===== config.mk =====
export PLATFORM = ihp-sg13g2
export DESIGN_NAME = parking_gate_decoder
export DESIGN_NICKNAME = d
export VERILOG_FILES = /design/src/rtl/parking_pkg.sv /design/src/rtl/parking_gate_decoder_debounce.sv /design/src/rtl/parking_gate_decoder.sv
export SDC_FILE = /design/constraint.sdc
export NUM_CORES = 1
export LEC_CHECK = 0
export ABC_AREA = 1
export ABC_CLOCK_PERIOD_IN_PS = 2100
export BUFFER_PORTS_ARGS = -buffer_cell sg13g2_buf_4
export CORE_AREA = 20 20 83 86
export CTS_CLUSTER_SIZE = 4
export DETAILED_ROUTE_END_ITERATION = 10
export DIE_AREA = 0 0 103 106
export GPL_TIMING_DRIVEN = 0
export PLACE_DENSITY_LB_ADDON = 0.15
export SETUP_SLACK_MARGIN = 0.1
export SLEW_MARGIN = 20
export SYNTH_ARGS = -nofsm -noshare
export SYNTH_HDL_FRONTEND = slang
export SYNTH_SLANG_ARGS = --single-unit

===== constraint.sdc =====
create_clock -name clk -period 2.1 [get_ports clk]
set_input_delay 0.21 -clock clk [delete_from_list [all_inputs] [get_ports clk]]
set_output_delay 0.21 -clock clk [all_outputs]
set_load 0.05 [all_outputs]

===== src/rtl/parking_pkg.sv =====
// Shared types and sensor codes for the parking gate decoder.
package parking_pkg;

   // Car-tracking states: EN_* walk an entry (A then B), EX_* walk an exit (B then A).
   typedef enum logic [2:0] {
      IDLE,
      EN_A,
      EN_AB,
      EN_B,
      EX_B,
      EX_AB,
      EX_A,
      ERR
   } gate_state_t;

   // Debounced sensor pair encoded as {a, b}.
   localparam logic [1:0] S_NONE = 2'b00;
   localparam logic [1:0] S_A    = 2'b10;
   localparam logic [1:0] S_AB   = 2'b11;
   localparam logic [1:0] S_B    = 2'b01;

endpackage


===== src/rtl/parking_gate_decoder_debounce.sv =====
// Two-flop synchronizer followed by a stability-count debouncer for one sensor.
module sensor_debounce #(
   parameter int DEBOUNCE_CYCLES = 4
) (
   input  logic clk,
   input  logic reset,
   input  logic raw,
   output logic clean
);
   import parking_pkg::*;

   localparam int CNT_W = $clog2(DEBOUNCE_CYCLES + 1);
   // The output flips on the DEBOUNCE_CYCLES-th consecutive disagreeing cycle.
   localparam logic [CNT_W-1:0] CNT_LAST = CNT_W'(DEBOUNCE_CYCLES - 1);

   logic             sync_meta_reg;
   logic             sync_reg;
   logic [CNT_W-1:0] count_reg;
   logic             clean_reg;

   // Synchronize the raw input, then count cycles of disagreement before flipping.
   always_ff @(posedge clk) begin
      if (reset) begin
         sync_meta_reg <= 1'b0;
         sync_reg      <= 1'b0;
         count_reg     <= '0;
         clean_reg     <= 1'b0;
      end else begin
         sync_meta_reg <= raw;
         sync_reg      <= sync_meta_reg;
         if (sync_reg != clean_reg) begin
            if (count_reg == CNT_LAST) begin
               clean_reg <= sync_reg;
               count_reg <= '0;
            end else begin
               count_reg <= count_reg + CNT_W'(1);
            end
         end else begin
            count_reg <= '0;
         end
      end
   end

   assign clean = clean_reg;

endmodule


===== src/rtl/parking_gate_decoder.sv =====
// Turns the outer (A) and inner (B) gate sensors into enter/exit pulses by
// following the car through the ordered blocking pattern of both beams.
module parking_gate_decoder #(
   parameter int DEBOUNCE_CYCLES = 4
) (
   input  logic clk,
   input  logic reset,
   input  logic a_raw,
   input  logic b_raw,
   output logic enter,
   output logic exit,
   output logic busy,
   output logic seq_err
);
   import parking_pkg::*;

   logic        a_db;
   logic        b_db;
   logic [1:0]  s;

   gate_state_t state_reg, state_next;
   logic        enter_reg, enter_next;
   logic        exit_reg, exit_next;
   logic        seq_err_reg, seq_err_next;
   logic        busy_reg;

   sensor_debounce #(.DEBOUNCE_CYCLES(DEBOUNCE_CYCLES)) u_db_a (
      .clk   (clk),
      .reset (reset),
      .raw   (a_raw),
      .clean (a_db)
   );

   sensor_debounce #(.DEBOUNCE_CYCLES(DEBOUNCE_CYCLES)) u_db_b (
      .clk   (clk),
      .reset (reset),
      .raw   (b_raw),
      .clean (b_db)
   );

   assign s = {a_db, b_db};

   // State register; pulses and busy are registered alongside the transition.
   always_ff @(posedge clk) begin
      if (reset) begin
         state_reg   <= IDLE;
         enter_reg   <= 1'b0;
         exit_reg    <= 1'b0;
         seq_err_reg <= 1'b0;
         busy_reg    <= 1'b0;
      end else begin
         state_reg   <= state_next;
         enter_reg   <= enter_next;
         exit_reg    <= exit_next;
         seq_err_reg <= seq_err_next;
         busy_reg    <= (state_next != IDLE);
      end
   end

   // Next-state decode; a pulse is raised only on the transition that earns it.
   always_comb begin
      state_next   = state_reg;
      enter_next   = 1'b0;
      exit_next    = 1'b0;
      seq_err_next = 1'b0;
      case (state_reg)
         IDLE: begin
            if (s == S_A)       state_next = EN_A;
            else if (s == S_B)  state_next = EX_B;
            else if (s == S_AB) begin state_next = ERR; seq_err_next = 1'b1; end
         end
         EN_A: begin
            if (s == S_AB)        state_next = EN_AB;
            else if (s == S_NONE) state_next = IDLE;
            else if (s == S_B)    begin state_next = ERR; seq_err_next = 1'b1; end
         end
         EN_AB: begin
            if (s == S_B)         state_next = EN_B;
            else if (s == S_A)    state_next = EN_A;
            else if (s == S_NONE) begin state_next = ERR; seq_err_next = 1'b1; end
         end
         EN_B: begin
            if (s == S_NONE)      begin state_next = IDLE; enter_next = 1'b1; end
            else if (s == S_AB)   state_next = EN_AB;
            else if (s == S_A)    begin state_next = ERR; seq_err_next = 1'b1; end
         end
         EX_B: begin
            if (s == S_AB)        state_next = EX_AB;
            else if (s == S_NONE) state_next = IDLE;
            else if (s == S_A)    begin state_next = ERR; seq_err_next = 1'b1; end
         end
         EX_AB: begin
            if (s == S_A)         state_next = EX_A;
            else if (s == S_B)    state_next = EX_B;
            else if (s == S_NONE) begin state_next = ERR; seq_err_next = 1'b1; end
         end
         EX_A: begin
            if (s == S_NONE)      begin state_next = IDLE; exit_next = 1'b1; end
            else if (s == S_AB)   state_next = EX_AB;
            else if (s == S_B)    begin state_next = ERR; seq_err_next = 1'b1; end
         end
         ERR: begin
            if (s == S_NONE)      state_next = IDLE;
         end
         default: state_next = IDLE;
      endcase
   end

   assign enter   = enter_reg;
   assign exit    = exit_reg;
   assign seq_err = seq_err_reg;
   assign busy    = busy_reg;

endmodule


==> results of run 1 <==
==> metal layers <==
| metal | global-route usage (%) | part of all wire (%) |
|---|---|---|
| Metal4 | 0 | 1.6 |
| Metal3 | 5.991 | 44 |
| Metal2 | 8.874 | 54 |
| Metal5 | 0 | 0 |
==> Yosys cell counts (2+ instances only) <==
| master | count | area [sq um] |
|---|---|---|
| a21oi_1 | 2 | 18.14 |
| buf_8 | 2 | 47.17 |
| dfrbpq_1 | 19 | 930.8 |
| inv_1 | 7 | 38.10 |
| inv_2 | 4 | 29.03 |
| nand2_1 | 26 | 188.7 |
| nand2_2 | 3 | 32.66 |
| nand3_1 | 16 | 145.2 |
| nor2_1 | 15 | 108.9 |
| nor2_2 | 3 | 32.66 |
| nor2b_1 | 7 | 63.50 |
| nor3_1 | 3 | 27.22 |
| o21ai_1 | 2 | 18.14 |
==> path summary, 6_finish.rpt <==
check	end	slack [ns]	depth (start not counted)
min	u_db_b.sync_meta_reg	0.17	2
max reg2reg	busy	0.99	9
max	busy	0.99	9
min reg2reg	u_db_b.sync_reg	0.26	1
==> cell families (layout without fill, tap and decap cells) <==
group / count (synthesis) / count (layout) / synth area share (%)
AND/OR/NAND/NOR: 76 / 76 / 35.79
AO/OA/AOI/OAI: 5 / 5 / 2.863
XOR/XNOR: 2 / 2 / 1.636
buffers and inverters: 14 / 28 / 6.851
flip-flops: 19 / 19 / 52.45
other: 1 / 19 / 0.4090
==> through the flow <==
step	power (mW)	area (sq um)	std cells	worst slack [ns]	util, %
after floorplan	0.5097	1905	135	1.280	-
after global placement	0.5136	1992	141	1.167	52.79
after detailed placement	0.5142	2007	143	0.9918	53.17
after CTS	0.6353	2058	149	0.9755	54.52
after global routing	0.6512	2058	149	0.8466	54.52
final	0.6314	2058	149	0.9880	54.52
==> placed cells by master, fill, tap and decap left out <==
cell type,instances
nor3_1,3
nand4_1,1
nand3b_1,1
o21ai_1,2
nor2b_1,7
dfrbpq_1,19
buf_4,6
buf_2,5
nor2_1,15
buf_8,2
inv_2,4
nor2b_2,1
a21oi_1,2
nor2_2,3
xnor2_1,1
nand2_1,26
tiehi,19
xor2_1,1
buf_1,3
nand3_1,16
nand2_2,3
a21oi_2,1
inv_1,8
==> final cells by class <==
class | instances | area share (%)
repair buffers | 8 | 4.938
plain buffers | 3 | 2.646
clock buffers | 5 | 2.205
tie cells | 19 | 6.702
flip-flops and latches | 19 | 45.24
clock inverters | 1 | 0.2646
inverters | 11 | 3.263
multi-input cells | 83 | 34.74
==> power groups by stage <==
| stage | logic [mW] | registers [mW] | clock network [mW] |
|---|---|---|---|
| floorplan | 0.00969 | 0.500 | 0 |
| global placement | 0.0133 | 0.500 | 0 |
| detailed placement | 0.0138 | 0.500 | 0 |
| CTS | 0.0138 | 0.492 | 0.130 |
| global route | 0.0165 | 0.491 | 0.143 |
| finish | 0.0141 | 0.492 | 0.125 |
==> results.yml, run 1 <==
pwr:
  power_frac_comb_pct: 2.2
  switchingPower_mw: 0.08631
  intPower_mw: 0.5450
  peakVddDrop_uv: 1912
  powerDensity_nw_per_um2: 306.9
  power_leakage_nw: 112.8
  switching_share_pct: 13.67
  seqPwrFrac_pct: 78.0
  clockPowerShare_pct: 19.8
clocking:
  ctsResizeCount: 0
  clockBufferDepth: 2
  clock_latency_ns: 0.19
  cts_sinks: 19
  cts_tree: "built"
  cts_setup_buffers: 0
  path_clk_slew_ns: 0.06
  numCtsBuffers: 5
  clock-root-buffer: "buf_2"
  postCtsHoldBufs: 0
  htree_levels: 2
finish:
  drive_gt1_share_pct: 16.78
  area_growth_pct: 15.95
  diodes: 0
  nFillCells: 225
  regArea_sq_um: 930.8
  multi_input_area_sq_um: 714.9
  nNetsFinal: 154
setup_path:
  cp_max_fo: 8
  r2r_start: "state_reg[1]"
  crit_chain: "buf_8 -> buf_1 -> nand2_1 -> nand3_1 -> nand3_1 -> nor2b_1 -> nand2_1 -> nand2_2 -> nand2_2"
  worstSetupEndpointType: "flop"
  path_buf_inv: 2
  critPathArrivalTime_ns: 1.20
  crit_type: "flop to flop"
  required_ns: 2.19
  critPathTopFamily: "simple AND/OR/NAND/NOR gates"
  crit_path_start: "state_reg[1]"
  cpPeakStageDelay_ns: 0.20
  start_kind: "flop"
  crit_slowest_cell: "dfrbpq_1"
drt:
  wl_metal4_um: 39
  drc: 0
  wl_metal2_mm: 1.281
  wire_per_inst_um: 15.91
  wl_metal3_mm: 1.050
  drt-initial-drc-count: 39
  ant_nets: 0
  firstDrtPassIters: 4
  via_per_inst: 4.980
  wirelength_mm: 2.371
  vias: 742
die:
  die_h_um: 106
  die_width_um: 103
  ios: 8
  fp-row-count: 16
  core_area_sq_um: 3774
  nWellTaps: 0
  die_area_sq_um: 10920
  start_util_pct: 47.02
flow_run:
  maxCapViolations: 0
timing:
  rsz0062_at_grt: "no"
  fin_crit_sh_pct: 52.95
  min_period_ns: 1.112
  finalSetupViolations: 0
  worstMarginPinSlew_ns: 0.1774
  fin_tns_setup_ns: 0
  max_clock_freq_mhz: 899.3
  hold_viol: 0
  slew_violations: 0
  fin_worst_skew_ns: 0.009322
  drv_fanout: 0
  relSlewSlack_pct: 92.92
  timing.hold.ws_ns: 0.1682
synthesis:
  syn_inst: 117
  synthFlopType: "dfrbpq_1"
  syn-cell-area_sq_um: 1774
  ys_seq_area_share_pct: 52.45
  syn_area_per_cell_sq_um: 15.17
  yosys_warnings: 1
  ys_ff_latch: 19
  yosys.cell_types.count: 21
grt:
  antenna_found_initial: 0
  grt_max_degree: 9
  grt_pass1_wl_mm: 4.204
  grt_usage_pct: 3.612
  grt_pass1_vias: 792
  gr-total-overflow: 0
status:
  outcome: "finished, final reports clean"
placed_design:
  post-dp-hpwl_mm: 1.840
  port_buffers: 6
  gp_congestion: 0.4785
worst_hold_path:
  hold_class: "input pin to flop"
  min_from: "b_raw"
No activity file was read; power rests on OpenSTA's default activity.
==> inputs of run 2 (changes only) <==
Settings changed: ABC_CLOCK_PERIOD_IN_PS 2100 to 990.
Clock period 2.1 ns to 0.99 ns, I/O delays scaled along.
==> run 2 against run 1 <==
Core utilization up 4.6 points; largest cell class unchanged; sequential share of layout area down 3.2 points; die area unchanged; via count up 7.7%; wire length up 17%; total power up 110%; first-iteration DRC count up 23%; fmax up 22%; critical path depth down 1.
==> results.yml, run 2 (synthesis results as in run 1) <==
status:
  outcome: "finished, final reports clean"
finish:
  stdcell_area_sq_um: 2232
  area_growth_pct: 25.77
  diodes: 0
  most-common-layout-cells: "tiehi, nand2_1, nand3_1"
  finish.utilization_pct: 59.13
  final_common_cell: "tiehi"
  nNetsFinal: 164
  drive_gt1_share_pct: 28.30
  nFillCells: 217
timing:
  rsz0062_at_grt: "yes"
  finalSetupViolations: 0
  timing.hold.ws_ns: 0.05677
  slew_violations: 0
  fin_worst_skew_ns: 0.01204
  relSlewSlack_pct: 92.86
  min_period_ns: 0.9121
  max_clock_freq_mhz: 1096
  drv_fanout: 0
  worstMarginPinSlew_ns: 0.1791
  hold_viol: 0
  fin_tns_setup_ns: 0
  fin_crit_sh_pct: 92.13
clocking:
  postCtsHoldBufs: 0
  path_clk_slew_ns: 0.06
  clock-root-buffer: "buf_2"
  cts_tree: "built"
  clock_latency_ns: 0.20
  cts_sinks: 19
  htree_levels: 2
  clockBufferDepth: 2
  numCtsBuffers: 5
grt:
  grt_max_degree: 9
  grt_pass1_vias: 811
  grt_pass1_wl_mm: 4.507
  grt_usage_pct: 3.853
  antenna_found_initial: 0
  gr-total-overflow: 0
setup_path:
  reg2reg_depth: 8
  worst-path-stages: 8
  crit_slowest_cell: "dfrbpq_2"
  path_buf_inv: 2
  critPathArrivalTime_ns: 1.00
  required_ns: 1.08
  start_kind: "flop"
  cpPeakStageDelay_ns: 0.24
  crit_chain: "nor2_2 -> buf_1 -> nand3_1 -> nand3_1 -> nor2b_2 -> nand2_2 -> nand2_2 -> inv_1"
  cp_max_fo: 7
  critPathTopFamily: "simple AND/OR/NAND/NOR gates"
  rrSetupSlack_ns: 0.08
  r2r_end: "state_reg[0]"
  worstSetupEndpointType: "flop"
  r2r_start: "state_reg[0]"
  crit_type: "flop to flop"
drt:
  wirelength_mm: 2.774
  firstDrtPassIters: 4
  ant_nets: 0
  vias: 799
  wire_per_inst_um: 17.45
  drt-initial-drc-count: 48
  drc: 0
  via_per_inst: 5.025
worst_hold_path:
  hold_class: "input pin to flop"
  holdPathStages: 2
  whs_endpoint: "u_db_b.sync_meta_reg"
  min_from: "b_raw"
placed_design:
  gp_congestion: 0.4785
  dpl-instance-area_sq_um: 2007
  post-dp-hpwl_mm: 1.840
  port_buffers: 6
pwr:
  powerDensity_nw_per_um2: 602.2
  peakVddDrop_uv: 6061
  power_leakage_nw: 105.7
die:
  start_util_pct: 47.02
  die_width_um: 103
  fp-row-count: 16
  nWellTaps: 0
  core_area_sq_um: 3774
  die_h_um: 106
  ios: 8
  die_area_sq_um: 10920
flow_run:
  maxCapViolations: 0
## run 2: cell count changes in the layout (fill, tap and decap cells not counted), moves of 4 or more
cell      change
buf_1         +9
dfrbpq_1      -4
dfrbpq_2      +4
nand2_1      -10
nand2_2      +10
## run 2: area by class of cell
type	instances	area, sq um	area share [%]
sequential	19	938.0	42.03
multi-input combinational	83	765.7	34.31
timing repair buffer	18	212.3	9.512
tie	19	137.9	6.179
inverter	11	72.58	3.252
buffer	3	54.43	2.439
clock buffer	5	45.36	2.033
clock inverter	1	5.443	0.2439
## run 2: worst max-delay path by stage
stage	from	endpoint	slack [ns]
floorplan	u_db_a.clean	busy	0.17
CTS	state_reg[1]	busy	0.10
finish	state_reg[0]	state_reg[0]	0.08
global route	state_reg[0]	state_reg[0]	-0.01
global placement	state_reg[2]	busy	0.06
detailed placement	state_reg[1]	busy	-0.12
## run 2: worst register-to-register path, delay by kind of cell, from the launching register on
kind / cells / stage delay [ns]
simple gates: 6 / 0.42
flops: 1 / 0.24
buf+inv: 2 / 0.14
## run 2: timing repair
item	in CTS	in global routing
setup endpoints to repair	5	5
resized for setup	11	13
setup buffers	4	6
pin swaps	2	8
## run 2: through the flow
| step | setup WS (ns) | total power [mW] | std cells |
|---|---|---|---|
| 2_1_floorplan | 0.1701 | 1.081 | 135 |
| 3_3_place_gp | 0.05702 | 1.089 | 141 |
| 3_5_place_dp | -0.1182 | 1.091 | 143 |
| 4_1_cts | 0.1001 | 1.348 | 153 |
| 5_1_grt | -0.009825 | 1.385 | 159 |
| 6_report | 0.07790 | 1.344 | 159 |
## run 2: routing by layer
layer   GRT usage, %  vias to the layer above  wire, um
Metal1             -                      450         -
Metal2         10.11                      323      1562
Metal3         5.925                       26      1097
Metal4             0                        0       113
Metal5             0                        -         0
## run 2: power by group
group / switching (mW) / internal [mW]
clock network: 0.166 / 0.104
registers: 0.00262 / 1.04
logic: 0.0191 / 0.0112
total: 0.187 / 1.16
==> inputs of run 3 (changes only) <==
Settings changed: REMOVE_ABC_BUFFERS set to 1.
==> run 3 against run 2 <==
Critical path depth did not move; global-route usage is essentially flat; largest cell class unchanged; via count up 5.3%; register-to-register slack gained 0.03 ns; cell count increased by 0.63%; die area unchanged; fmax grew 3.1%; setup slack better by 0.027 ns.
==> results.yml, run 3 (synthesis results as in run 1) <==
finish:
  finalNonFillerCells: 160
  diodes: 0
  nNetsFinal: 165
  most-common-layout-cells: "nand2_1, tiehi, nand3_1"
  stdcell_area_sq_um: 2168
  area_growth_pct: 22.19
  nFillCells: 212
  final_common_cell: "nand2_1"
  drive_gt1_share_pct: 25.62
timing:
  relSlewSlack_pct: 93.66
  worstMarginPinSlew_ns: 0.1590
  fin_worst_skew_ns: 0.001865
  hold_viol: 0
  finalSetupViolations: 0
  slew_violations: 0
  setup_ws_ns: 0.1053
  fin_crit_sh_pct: 89.37
  fin_tns_setup_ns: 0
  min_period_ns: 0.8847
  drv_fanout: 0
  max_clock_freq_mhz: 1130
  rsz0062_at_grt: "yes"
grt:
  grt_usage_pct: 3.892
  antenna_found_initial: 0
  grt_pass1_vias: 780
  grt_pass1_wl_mm: 4.478
  gr-total-overflow: 0
  grt_max_degree: 9
clocking:
  clockBufferDepth: 2
  clock_latency_ns: 0.19
  path_clk_slew_ns: 0.06
  clock-root-buffer: "buf_2"
  cts_sinks: 19
  cts_tree: "built"
  htree_levels: 2
  postCtsHoldBufs: 0
  numCtsBuffers: 5
drt:
  ant_nets: 0
  vias: 841
  drc: 0
  wirelength_mm: 2.804
  drt-initial-drc-count: 67
  via_per_inst: 5.256
  firstDrtPassIters: 4
  wire_per_inst_um: 17.53
setup_path:
  reg2reg_depth: 8
  rrSetupSlack_ns: 0.11
  path_buf_inv: 1
  r2r_end: "busy"
  required_ns: 1.08
  crit_chain: "buf_4 -> nand2_1 -> nand3_1 -> nand2_1 -> nor2b_2 -> nand2_1 -> nand2_1 -> nand2_2"
  cpMostUsedCell: "nand2_1"
  cpPeakStageDelay_ns: 0.22
  start_kind: "flop"
  critPathTopFamily: "simple AND/OR/NAND/NOR gates"
  worstSetupEndpointType: "flop"
  crit_slowest_cell: "dfrbpq_2"
  cp_max_fo: 8
  crit_type: "flop to flop"
  crit_path_start: "state_reg[1]"
  critPathArrivalTime_ns: 0.97
  r2r_start: "state_reg[1]"
pwr:
  seqPwrFrac_pct: 77.8
  power_leakage_nw: 109.2
  power_frac_comb_pct: 2.3
  intPower_mw: 1.158
  switching_share_pct: 13.82
  p_total_mw: 1.344
  peakVddDrop_uv: 5530
  clockPowerShare_pct: 19.9
  switchingPower_mw: 0.1857
  powerDensity_nw_per_um2: 619.9
die:
  ios: 8
  fp-row-count: 16
  start_util_pct: 47.02
  core_area_sq_um: 3774
  die_width_um: 103
  die_h_um: 106
  nWellTaps: 0
  die_area_sq_um: 10920
worst_hold_path:
  whs_endpoint: "state_reg[2]"
  hold_class: "input pin to flop"
  min_from: "reset"
  holdPathStages: 2
placed_design:
  port_buffers: 7
  place_ws_ns: 0.04683
  post-dp-hpwl_mm: 1.824
  gp_congestion: 0.4770
  dpl.cell_count: 141
  dpl-instance-area_sq_um: 1967
status:
  outcome: "finished, final reports clean"
flow_run:
  maxCapViolations: 0
## run 3: cell types whose count changed in the layout (fill, tap and decap cells not counted), sizes merged
cell,change
buf,+1
## run 3: layout make-up
cell class | count | area (sq um) | share of cell area (%)
inverters | 11 | 74.39 | 3.431
clock buffers | 5 | 45.36 | 2.092
multi-input cells | 83 | 747.5 | 34.48
repair buffers | 22 | 217.7 | 10.04
flip-flops and latches | 19 | 939.9 | 43.35
tie cells | 19 | 137.9 | 6.360
clock inverters | 1 | 5.443 | 0.2510
## run 3: worst max-delay path by stage
stage                 to  slack [ns]  cells past startpoint
finish              busy        0.11                      8
CTS                 busy        0.10                      8
detailed placement  busy        0.05                      8
floorplan           busy        0.16                      7
global route        busy        0.04                      9
global placement    busy        0.04                      7
## run 3: metal layers
metal   vias up  GRT usage [%]  wire [um]
Metal5        -              0         12
Metal3       32          5.563       1037
Metal2      357          10.71       1537
Metal4        2        0.09195        217
Metal1      450              -          -
## run 3: repair_timing
| item | in CTS | in global routing |
|---|---|---|
| gates resized for setup | 7 | 12 |
| setup buffers | 5 | 8 |
| endpoints found under the setup margin | 2 | 3 |
| hold endpoints to repair | 0 | 0 |
| pin swaps | 1 | 8 |
## run 3: power by group through the flow
stage                     combinational (mW)  clock (mW)  sequential, mW
final                                 0.0311       0.268            1.05
after global routing                  0.0358       0.313            1.04
after CTS                             0.0304       0.279            1.04
after detailed placement              0.0304           0            1.06
after global placement                0.0289           0            1.06
after floorplan                       0.0176           0            1.06
## run 3: through the flow
step / hold WS, ns / util [%]
after global routing: 0.008407 / 57.45
after CTS: 0.02866 / 54.90
after floorplan: 0.1518 / -
after detailed placement: 0.2413 / 52.12
final: 0.03432 / 57.45
after global placement: 0.2495 / 51.73
